--- config.mk ---
export PLATFORM = asap7
export DESIGN_NAME = dma_channel_arbiter_flat
export DESIGN_NICKNAME = d
export VERILOG_FILES = /design/src/rtl/dma_channel_arbiter_pkg.sv /design/src/rtl/dma_channel_arbiter_if.sv /design/src/rtl/dma_channel_arbiter_rr_picker.sv /design/src/rtl/dma_channel_arbiter.sv /design/src/flat_wrapper.sv
export SDC_FILE = /design/constraint.sdc
export NUM_CORES = 1
export LEC_CHECK = 0
export ABC_AREA = 1
export ABC_CLOCK_PERIOD_IN_PS = 330
export BUFFER_PORTS_ARGS = -buffer_cell BUFx2_ASAP7_75t_R
export CORE_MARGIN = 3
export CORE_UTILIZATION = 40
export CORNER = BC
export DETAILED_ROUTE_END_ITERATION = 16
export SLEW_MARGIN = 40
export SYNTH_ARGS = -nofsm -noshare
export SYNTH_HDL_FRONTEND = slang
export SYNTH_HIERARCHICAL = 1
export SYNTH_MINIMUM_KEEP_SIZE = 0
export SYNTH_SLANG_ARGS = --single-unit
--- constraint.sdc ---
# times in ps, capacitances in fF
create_clock -name i_clk -period 330 [get_ports i_clk]
set_clock_uncertainty 20 [all_clocks]
set_input_delay 0 -clock i_clk [delete_from_list [all_inputs] [get_ports i_clk]]
set_output_delay 0 -clock i_clk [all_outputs]
set_load 1 [all_outputs]
--- src/rtl/dma_channel_arbiter_pkg.sv ---
// rtl/dma_channel_arbiter_pkg.sv - shared types and helpers for the DMA channel arbiter
package dma_pkg;

  typedef enum logic [1:0] {
    IDLE  = 2'd0,
    ISSUE = 2'd1,
    WAIT  = 2'd2
  } arb_state_e;

  localparam int DMA_WORD_BYTES = 4;

  // Channel-id width; a single channel still needs one bit to index it.
  function automatic int ch_id_w(input int num_ch);
    return (num_ch > 1) ? $clog2(num_ch) : 1;
  endfunction

endpackage

--- src/rtl/dma_channel_arbiter_if.sv ---
// rtl/dma_channel_arbiter_if.sv - command port between the arbiter and the wishbone master agent
interface dma_channel_arbiter_if #(
  parameter int DATA_WIDTH = 32,
  parameter int ADDR_WIDTH = 32
);
  logic                  o_start;
  logic                  o_we;
  logic [ADDR_WIDTH-1:0] o_addr;
  logic [DATA_WIDTH-1:0] o_wdata;
  logic                  i_done;
  logic [DATA_WIDTH-1:0] i_rdata;

  modport master (
    output o_start, o_we, o_addr, o_wdata,
    input  i_done, i_rdata
  );

  modport slave (
    input  o_start, o_we, o_addr, o_wdata,
    output i_done, i_rdata
  );
endinterface

--- src/rtl/dma_channel_arbiter_rr_picker.sv ---
// rtl/dma_channel_arbiter_rr_picker.sv - combinational round-robin select of the next pending channel
module dma_rr_picker
  import dma_pkg::*;
#(
  parameter int NUM_CH = 4
) (
  input  logic [NUM_CH-1:0]              i_pend,
  input  logic [ch_id_w(NUM_CH)-1:0]     i_rr_ptr,
  output logic                           o_valid,
  output logic [ch_id_w(NUM_CH)-1:0]     o_grant_id
);
  localparam int ID_W = ch_id_w(NUM_CH);

  int idx;

  // Scan from the farthest offset down so the first set bit at or after rr_ptr wins.
  always_comb begin
    o_valid    = 1'b0;
    o_grant_id = '0;
    idx        = 0;
    for (int i = NUM_CH - 1; i >= 0; i--) begin
      idx = int'(i_rr_ptr) + i;
      if (idx >= NUM_CH) idx = idx - NUM_CH;
      if (i_pend[ID_W'(idx)]) begin
        o_valid    = 1'b1;
        o_grant_id = ID_W'(idx);
      end
    end
  end
endmodule

--- src/rtl/dma_channel_arbiter.sv ---
// rtl/dma_channel_arbiter.sv - round-robin share of one agent command port; optional watchdog via DMA_ARB_TIMEOUT_EN
module dma_channel_arbiter
  import dma_pkg::*;
#(
  parameter int NUM_CH         = 4,
  parameter int DATA_WIDTH     = 32,
  parameter int ADDR_WIDTH     = 32,
  parameter int TIMEOUT_CYCLES = 1024
) (
  input  logic                               i_clk,
  input  logic                               i_rst_n,
  input  logic [NUM_CH-1:0]                  i_ch_start,
  input  logic [NUM_CH-1:0]                  i_ch_we,
  input  logic [NUM_CH-1:0][ADDR_WIDTH-1:0]  i_ch_addr,
  input  logic [NUM_CH-1:0][DATA_WIDTH-1:0]  i_ch_wdata,
  output logic [NUM_CH-1:0]                  o_ch_done,
  output logic [DATA_WIDTH-1:0]              o_ch_rdata,
  output logic [NUM_CH-1:0]                  o_ch_err,
  dma_channel_arbiter_if.master              agent,
  output logic [$clog2(NUM_CH)-1:0]          o_grant_id,
  output logic                               o_busy
);
  localparam int ID_W = ch_id_w(NUM_CH);

  arb_state_e                       state_q, state_d;
  logic [NUM_CH-1:0]                pend_q, pend_d;
  logic [ID_W-1:0]                  rr_ptr_q, rr_ptr_d;
  logic [ID_W-1:0]                  grant_q, grant_d;
  logic [NUM_CH-1:0]                slot_we_q, slot_we_d;
  logic [NUM_CH-1:0][ADDR_WIDTH-1:0] slot_addr_q, slot_addr_d;
  logic [NUM_CH-1:0][DATA_WIDTH-1:0] slot_wdata_q, slot_wdata_d;
  logic                             start_q, start_d;
  logic                             we_q, we_d;
  logic [ADDR_WIDTH-1:0]            addr_q, addr_d;
  logic [DATA_WIDTH-1:0]            wdata_q, wdata_d;
  logic                             pick_valid;
  logic [ID_W-1:0]                  pick_id;
  logic                             complete;

`ifdef DMA_ARB_TIMEOUT_EN
  localparam int CNT_W = $clog2(TIMEOUT_CYCLES + 1);
  logic [CNT_W-1:0] cnt_q, cnt_d;
  logic             expire;
  assign expire = (cnt_q == CNT_W'(TIMEOUT_CYCLES));
`endif

  dma_rr_picker #(.NUM_CH(NUM_CH)) u_picker (
    .i_pend     (pend_q),
    .i_rr_ptr   (rr_ptr_q),
    .o_valid    (pick_valid),
    .o_grant_id (pick_id)
  );

  assign agent.o_start = start_q;
  assign agent.o_we    = we_q;
  assign agent.o_addr  = addr_q;
  assign agent.o_wdata = wdata_q;
  assign o_grant_id    = grant_q;
  assign o_busy        = (state_q != IDLE);

  // Next-state: pending capture, grant sequencing and same-cycle completion routing.
  always_comb begin
    state_d      = state_q;
    pend_d       = pend_q;
    rr_ptr_d     = rr_ptr_q;
    grant_d      = grant_q;
    slot_we_d    = slot_we_q;
    slot_addr_d  = slot_addr_q;
    slot_wdata_d = slot_wdata_q;
    start_d      = 1'b0;
    we_d         = we_q;
    addr_d       = addr_q;
    wdata_d      = wdata_q;
    o_ch_done    = '0;
    o_ch_err     = '0;
    o_ch_rdata   = agent.i_rdata;
    complete     = 1'b0;
`ifdef DMA_ARB_TIMEOUT_EN
    cnt_d        = cnt_q;
`endif

    // A slot already holding a command keeps it until that command completes.
    for (int k = 0; k < NUM_CH; k++) begin
      if (i_ch_start[k] && !pend_q[k]) begin
        pend_d[k]       = 1'b1;
        slot_we_d[k]    = i_ch_we[k];
        slot_addr_d[k]  = i_ch_addr[k];
        slot_wdata_d[k] = i_ch_wdata[k];
      end
    end

    unique case (state_q)
      IDLE: begin
        if (pick_valid) begin
          state_d = ISSUE;
          grant_d = pick_id;
          start_d = 1'b1;
          we_d    = slot_we_q[pick_id];
          addr_d  = slot_addr_q[pick_id];
          wdata_d = slot_wdata_q[pick_id];
        end
      end
      ISSUE: begin
        state_d = WAIT;
`ifdef DMA_ARB_TIMEOUT_EN
        cnt_d   = '0;
`endif
      end
      WAIT: begin
        if (agent.i_done) begin
          o_ch_done[grant_q] = 1'b1;
          complete           = 1'b1;
        end
`ifdef DMA_ARB_TIMEOUT_EN
        else if (expire) begin
          o_ch_done[grant_q] = 1'b1;
          o_ch_err[grant_q]  = 1'b1;
          o_ch_rdata         = '0;
          complete           = 1'b1;
        end else begin
          cnt_d = cnt_q + 1'b1;
        end
`endif
        if (complete) begin
          pend_d[grant_q] = 1'b0;
          rr_ptr_d        = (grant_q == ID_W'(NUM_CH - 1)) ? '0 : grant_q + 1'b1;
          state_d         = IDLE;
          we_d            = 1'b0;
          addr_d          = '0;
          wdata_d         = '0;
        end
      end
      default: state_d = IDLE;
    endcase
  end

  // All arbiter state, including the registered agent command outputs.
  always_ff @(posedge i_clk or negedge i_rst_n) begin
    if (!i_rst_n) begin
      state_q      <= IDLE;
      pend_q       <= '0;
      rr_ptr_q     <= '0;
      grant_q      <= '0;
      slot_we_q    <= '0;
      slot_addr_q  <= '0;
      slot_wdata_q <= '0;
      start_q      <= 1'b0;
      we_q         <= 1'b0;
      addr_q       <= '0;
      wdata_q      <= '0;
`ifdef DMA_ARB_TIMEOUT_EN
      cnt_q        <= '0;
`endif
    end else begin
      state_q      <= state_d;
      pend_q       <= pend_d;
      rr_ptr_q     <= rr_ptr_d;
      grant_q      <= grant_d;
      slot_we_q    <= slot_we_d;
      slot_addr_q  <= slot_addr_d;
      slot_wdata_q <= slot_wdata_d;
      start_q      <= start_d;
      we_q         <= we_d;
      addr_q       <= addr_d;
      wdata_q      <= wdata_d;
`ifdef DMA_ARB_TIMEOUT_EN
      cnt_q        <= cnt_d;
`endif
    end
  end
endmodule

--- src/flat_wrapper.sv ---
// flat-port wrapper written by rule: the top's interface ports become plain ports
module dma_channel_arbiter_flat import dma_pkg::*;
#(
  parameter int NUM_CH         = 4,
  parameter int DATA_WIDTH     = 32,
  parameter int ADDR_WIDTH     = 32,
  parameter int TIMEOUT_CYCLES = 1024
)
  (i_clk, i_rst_n, i_ch_start, i_ch_we, i_ch_addr, i_ch_wdata, o_ch_done, o_ch_rdata, o_ch_err, o_grant_id, o_busy, agent_o_start, agent_o_we, agent_o_addr, agent_o_wdata, agent_i_done, agent_i_rdata);
  dma_channel_arbiter_if #(.DATA_WIDTH(DATA_WIDTH), .ADDR_WIDTH(ADDR_WIDTH)) agent_i ();
  input  logic i_clk;
  input  logic i_rst_n;
  input  logic [NUM_CH-1:0] i_ch_start;
  input  logic [NUM_CH-1:0] i_ch_we;
  input  logic [NUM_CH-1:0][ADDR_WIDTH-1:0] i_ch_addr;
  input  logic [NUM_CH-1:0][DATA_WIDTH-1:0] i_ch_wdata;
  output logic [NUM_CH-1:0] o_ch_done;
  output logic [DATA_WIDTH-1:0] o_ch_rdata;
  output logic [NUM_CH-1:0] o_ch_err;
  output logic [$clog2(NUM_CH)-1:0] o_grant_id;
  output logic o_busy;
  output wire logic [$bits(agent_i.o_start)-1:0] agent_o_start;
  output wire logic [$bits(agent_i.o_we)-1:0] agent_o_we;
  output wire logic [$bits(agent_i.o_addr)-1:0] agent_o_addr;
  output wire logic [$bits(agent_i.o_wdata)-1:0] agent_o_wdata;
  input wire logic [$bits(agent_i.i_done)-1:0] agent_i_done;
  input wire logic [$bits(agent_i.i_rdata)-1:0] agent_i_rdata;
  assign agent_o_start = agent_i.o_start;
  assign agent_o_we = agent_i.o_we;
  assign agent_o_addr = agent_i.o_addr;
  assign agent_o_wdata = agent_i.o_wdata;
  assign agent_i.i_done = agent_i_done;
  assign agent_i.i_rdata = agent_i_rdata;
  dma_channel_arbiter #(.NUM_CH(NUM_CH), .DATA_WIDTH(DATA_WIDTH), .ADDR_WIDTH(ADDR_WIDTH), .TIMEOUT_CYCLES(TIMEOUT_CYCLES)) u_core (.i_clk(i_clk), .i_rst_n(i_rst_n), .i_ch_start(i_ch_start), .i_ch_we(i_ch_we), .i_ch_addr(i_ch_addr), .i_ch_wdata(i_ch_wdata), .o_ch_done(o_ch_done), .o_ch_rdata(o_ch_rdata), .o_ch_err(o_ch_err), .agent(agent_i), .o_grant_id(o_grant_id), .o_busy(o_busy));
endmodule
==> impl_metrics.ini, run 1 <==
[logic_synthesis]
synthesis.area_sq_um = 255
netlist_instances = 1696
synth-xor-area-share = 0.00137
yosysTopAreaCellShare = 0.500
synth_top_area_cell = DFFASRHQNx1
synth_area_leaders = DFFASRHQNx1 (50%), OAI21x1 (12%), NOR2x1 (12%)
avgSynthCellArea_sq_um = 0.150
synthSimpleGateAreaFrac = 0.169
yosysSeqAreaShare = 0.500
synth_warnings = 34
synth_compound_area_frac = 0.249
synth_comb_area_leader = compound AO/OA/AOI/OAI gates
synthDistinctLibCells = 25
ys_ff_latch = 336
async_flop_share = 1.00
yosys.area_share.adder = 0
synth-main-ff-cell = DFFASRHQNx1

[worst_setup_path]
crit_path_end_kind = flip-flop
r2r-end = u_core/agent.o_addr[20]
cp_common_cell = OAI21x1
arrival_ps = 355
crit_slowest_cell = DFFASRHQNx1
required_ps = 364
r2r_cells = 15
worst-path-max-fanout = 21
crit_buf_inv = 6
reg2reg_setup_slack_ps = 9
criticalPathCategory = reg -> reg
critical-path-max-stage-delay_ps = 39
critPathLaunchType = flip-flop
worst-path-stages = 15
cpLargestDelayFamily = buffers and inverters
timing.critical_path.cells = INVx1 -> BUFx5 -> NAND2x1 -> INVx1 -> OAI21x1 -> NAND2x1 -> INVx1 -> OAI21x1 -> NAND2x1 -> NAND2x2 -> BUFx6f -> BUFx3 -> OAI21x1 -> AOI21x1 -> OAI21x1
reg2reg_from = u_core/rr_ptr_q[0]

[finish]
seq_area_sq_um = 127
fillers = 3034
fin_cells = 3670
fin_util = 0.619
final_cell_mix = BUFx2 (1,463), NOR2x1 (337), DFFASRHQNx1 (336), TIEHIx1 (336), OAI21x1 (269)
drive_gt1_frac = 0.461
n_antenna_cell = 0
final_area_sq_um = 387
layout_commonest_cell = BUFx2
synthToLayoutAreaGrowth_pct = 51.9
multi_input_area_sq_um = 107
fin_nets = 3724

[routing]
drtIter0Drc = 436
vias = 22900
wl_per_cell_microns = 2.25
drt-pass1-iter-count = 4
drt-total-wl_mm = 8.26
vias_per_cell = 6.24
drt.antenna.violating_nets = 0
drc = 0

[clock_tree]
worstSkewPairLatency_ps = 70
cts_tree = done
cts_buffers = 20
clockBufferDepth = 3
numClockSinks = 336
root_buffer = BUFx8
clkTransAtPathRegs_ps = 21
htreeDepth = 1

[global_route]
grt_max_degree = 78
grt_pass1_vias = 18600
grt_overflow_total = 0
grt_first_pass_wirelength_mm = 11.0
grt_usage = 0.0892

[worst_hold_path]
hold_start = i_ch_wdata[115]
min_path_cells = 5
hold_class = in -> reg
min_to = u_core/slot_wdata_q[115]

[floorplanning]
core.rowCount = 92
io_pins = 408
initial_core_util = 0.407
fp.dieW_microns = 31.2
die-area_sq_um = 975
die-height_microns = 31.2
core_area_sq_um = 625

[placed_design]
dp.cells = 2507
gp_congestion = 0.572
io_buffers = 339
dp_hpwl_mm = 5.27
placed_cell_area_sq_um = 295

[timing]
hold_viol_final = 223
slew_violations = 0
setup_viol = 0
min_period_ps = 321
worst_pin_slew_ps = 223
max_freq_mhz = 3120
fin_crit_sh = 0.972
setup_tns_ps = 0
rsz0062_at_grt = false
worst_hold_slack_ps = -45.3
relSlewSlack = 0.303

[pwr]
total_power_mw = 11.8
p_leak_nw = 182
cellPowerDensity_nw_per_um2 = 30600
ir_worst_vdd_mv = 11.2

[status]
violations = hold timing
outcome = complete, but fails checks

[run]
maxCapViolCount = 0
synthesized netlist by cell type, types with 2 or more instances:
library cell  number
DFFASRHQNx1      336
BUFx3             21
OAI21x1          269
AND3x1             2
OA22x2             4
BUFx6f             6
INVx2              2
INVx1            151
NAND3x1           66
BUFx2            128
AND2x2             5
NAND2x2            2
NAND2x1           18
BUFx12f            6
BUFx4f             2
NOR2x1           337
AOI21x1           69
AO21x1           265
worst reg2reg max path: cells and delay by family (launching register included):
kind,cells,stage delay [ps]
and+or+nand+nor,4,59
DFF,1,39
AOI/OAI and AO/OA,5,75
buffers and inverters,6,115
state kept, by name (all words and copies together), names as in the netlist, 2 cells and up:
signal                flops
u_core/agent.o_addr      32
u_core/slot_wdata_q     128
u_core/state_q            2
u_core/agent.o_wdata     32
u_core/slot_addr_q      128
u_core/rr_ptr_q           2
u_core/slot_we_q          4
u_core/pend_q             4
u_core/o_grant_id         2
stage by stage:
stage	hold WS (ps)	setup WS (ps)
2_1_floorplan	-36.9	41.5
3_3_place_gp	-20.0	15.9
3_5_place_dp	-20.0	10.6
4_1_cts	-80.5	3.88
5_1_grt	-47.1	2.92
6_report	-45.3	9.08
area by class of cell:
| cell class | instances | area share |
|---|---|---|
| Sequential cell | 336 | 0.329 |
| Timing Repair Buffer | 1532 | 0.298 |
| Multi-Input combinational cell | 1042 | 0.277 |
| Tie cell | 340 | 0.0385 |
| Clock buffer | 32 | 0.0216 |
| Inverter | 153 | 0.0175 |
| Tap cell | 231 | 0.0174 |
| Clock inverter | 4 | 0.000905 |
logic make-up (layout without fill, tap and decap cells):
kind of cell,Yosys count,in the layout
AOI/OAI and AO/OA,608,608
xor gates and xnor gates,2,2
buffers and inverters,316,1721
DFF,336,336
other,2,340
and+or+nand+nor,432,432
per-layer routing:
metal,share of wire,wire (microns),global-route usage,vias up
M7,0,0,0,-
M4,0.11,934,0.0335,330
M6,0.00024,2,0.000499,0
M5,0.063,519,0.0375,20
M3,0.48,4000,0.171,1518
M2,0.34,2810,0.197,12400
M1,-,-,-,8578
worst max-delay path by stage:
stage / start / endpoint / slack (ps)
finish: u_core/rr_ptr_q[0] / u_core/agent.o_addr[20] / 9
global route: u_core/rr_ptr_q[0] / u_core/agent.o_wdata[3] / 3
CTS: u_core/rr_ptr_q[0] / u_core/agent.o_wdata[24] / 4
detailed placement: u_core/rr_ptr_q[0] / u_core/agent.o_wdata[24] / 11
global placement: u_core/rr_ptr_q[0] / u_core/agent.o_wdata[24] / 16
floorplan: u_core/rr_ptr_q[0] / u_core/agent.o_addr[11] / 41
what timing repair did:
item                                   CTS  global route
setup buffers                            0             0
hold buffers                           511           614
setup endpoints to repair                0            40
endpoints found under the hold margin  700           356
power by group:
group,switching [mW],internal [mW]
sequential,0.645,2.74
combinational,3.97,3.17
clock,0.576,0.717
total,5.19,6.63
Power figures use the tool's default switching activity.
==> run 2: changes to the inputs <==
Settings changed: CORE_UTILIZATION 40 to 56, PLACE_DENSITY set to 0.82.
==> impl_metrics.ini, run 2 (synthesized netlist as in run 1, its figures left out) <==
[status]
violations = hold timing, setup timing
outcome = complete, but fails checks

[global_route]
grt_first_pass_wirelength_mm = 11.1
grt.m3_usage = 0.244
busiest_layer = M3
grt_max_degree = 98
grt_overflow_total = 0
grt_usage = 0.117
grt_pass1_vias = 19500
use_m4 = 0.0473
use_m2 = 0.228

[routing]
drc = 0
drt-pass1-iter-count = 4
wl_per_cell_microns = 2.71
vias_per_cell = 7.09
drtIter0Drc = 599
drt.antenna.violating_nets = 0
vias = 25100
drt-total-wl_mm = 9.59

[placed_design]
io_buffers = 339
dp.cells = 2424
dp_hpwl_mm = 4.95
pre_cts_ws_ps = 19.6
placed_cell_area_sq_um = 292
gp_congestion = 0.561

[worst_setup_path]
cp_common_cell = OAI21x1
timing.critical_path.cells = INVx2 -> BUFx3 -> NOR2x1 -> OAI21x1 -> NAND2x1 -> INVx1 -> OAI21x1 -> NAND2x1 -> NAND2x2 -> BUFx6f -> BUFx6f -> OAI21x1 -> AOI21x1 -> OAI21x1
required_ps = 360
arrival_ps = 362
critical-path-max-stage-delay_ps = 43
critPathLaunchType = flip-flop
worst-path-max-fanout = 23
cpLargestDelayFamily = buffers and inverters
crit_path_end_kind = flip-flop
crit_slowest_cell = DFFASRHQNx1
crit_buf_inv = 5
criticalPathCategory = reg -> reg
reg2reg_setup_slack_ps = -2

[timing]
post-route-worst-setup-slack_ps = -2.13
max_freq_mhz = 3010
setup_viol = 3
relSlewSlack = 0.428
slew_violations = 0
worst_pin_slew_ps = 183
worst_hold_slack_ps = -42.7
setup_tns_ps = -3.21
hold_viol_final = 235
fin_crit_sh = 1.01
min_period_ps = 332

[clock_tree]
root_buffer = BUFx8
cts_tree = done
clockBufferDepth = 3
htreeDepth = 1
postCtsSetupBuffers = 0
numClockSinks = 336
worstSkewPairLatency_ps = 73
cts_buffers = 19
clkTransAtPathRegs_ps = 20

[floorplanning]
fp.dieW_microns = 27.3
io_pins = 408
core_area_sq_um = 448
core.rowCount = 78
initial_core_util = 0.568
die-area_sq_um = 747
die-height_microns = 27.3

[finish]
fin_cells = 3544
layout_commonest_cell = BUFx2
synthToLayoutAreaGrowth_pct = 48.9
drive_gt1_frac = 0.453
top_regs = u_core/slot_addr_q x128, u_core/slot_wdata_q x128
n_antenna_cell = 0
fin_nets = 3675
fillers = 1352
final_cell_mix = BUFx2 (1,424), NOR2x1 (337), DFFASRHQNx1 (336), TIEHIx1 (336), OAI21x1 (269)
final_area_sq_um = 379
fin_util = 0.846

[worst_hold_path]
hold_class = in -> reg

[pwr]
p_leak_nw = 178
total_power_mw = 11.9
ir_worst_vdd_mv = 21.7
cellPowerDensity_nw_per_um2 = 31400

[run]
maxCapViolCount = 0
## run 2: changes by cell type in the layout (fill, tap and decap cells not counted), sizes merged
cell,before,now
INV,157,159
BUF,1564,1511
## run 2: worst paths after layout
path                                              from                       to  cells past startpoint
worst max-delay path                u_core/rr_ptr_q[0]  u_core/agent.o_addr[10]                     14
worst min-delay path                    i_ch_addr[122]  u_core/slot_addr_q[122]                      5
worst max register to register      u_core/rr_ptr_q[0]  u_core/agent.o_addr[10]                     14
worst min register to register  u_core/slot_addr_q[26]  u_core/agent.o_addr[26]                      3
max in group asynchronous                      i_rst_n  u_core/slot_wdata_q[58]                      7
min in group asynchronous                      i_rst_n  u_core/agent.o_wdata[8]                      7
## run 2: power by group
part	switching, mW	leakage, nW	internal, mW
Combinational	4.17	131	3.11
Clock	0.580	7.40	0.615
Sequential	0.705	39.5	2.74
## run 2: tightest hold or removal path, stage by stage
cell and delay [ps]:
BUFx2 11, BUFx2 12, BUFx2 12, AO21x1 14, BUFx2 13
## run 2: final cells by class
type | instances | area, sq um | share of cell area
Tie cell | 340 | 14.9 | 0.0392
Tap cell | 156 | 4.55 | 0.0120
Inverter | 153 | 6.77 | 0.0178
Clock inverter | 6 | 0.525 | 0.00138
Sequential cell | 336 | 127 | 0.336
Timing Repair Buffer | 1484 | 111 | 0.293
Multi-Input combinational cell | 1042 | 107 | 0.282
Clock buffer | 27 | 7.13 | 0.0188
## run 2: repair_timing
| item | 4_1_cts | 5_1_grt |
|---|---|---|
| gates resized for setup | 0 | 3 |
| hold buffers | 492 | 594 |
| endpoints found under the hold margin | 700 | 490 |
| setup endpoints to repair | 0 | 11 |
## run 2: layer usage
layer | wire length, microns | up-vias | share of wire
M5 | 813 | 16 | 0.085
M2 | 2420 | 13200 | 0.25
M1 | - | 8482 | -
M6 | 6 | 2 | 0.00063
M7 | 6 | - | 0.00063
M3 | 4870 | 2918 | 0.51
M4 | 1460 | 539 | 0.15
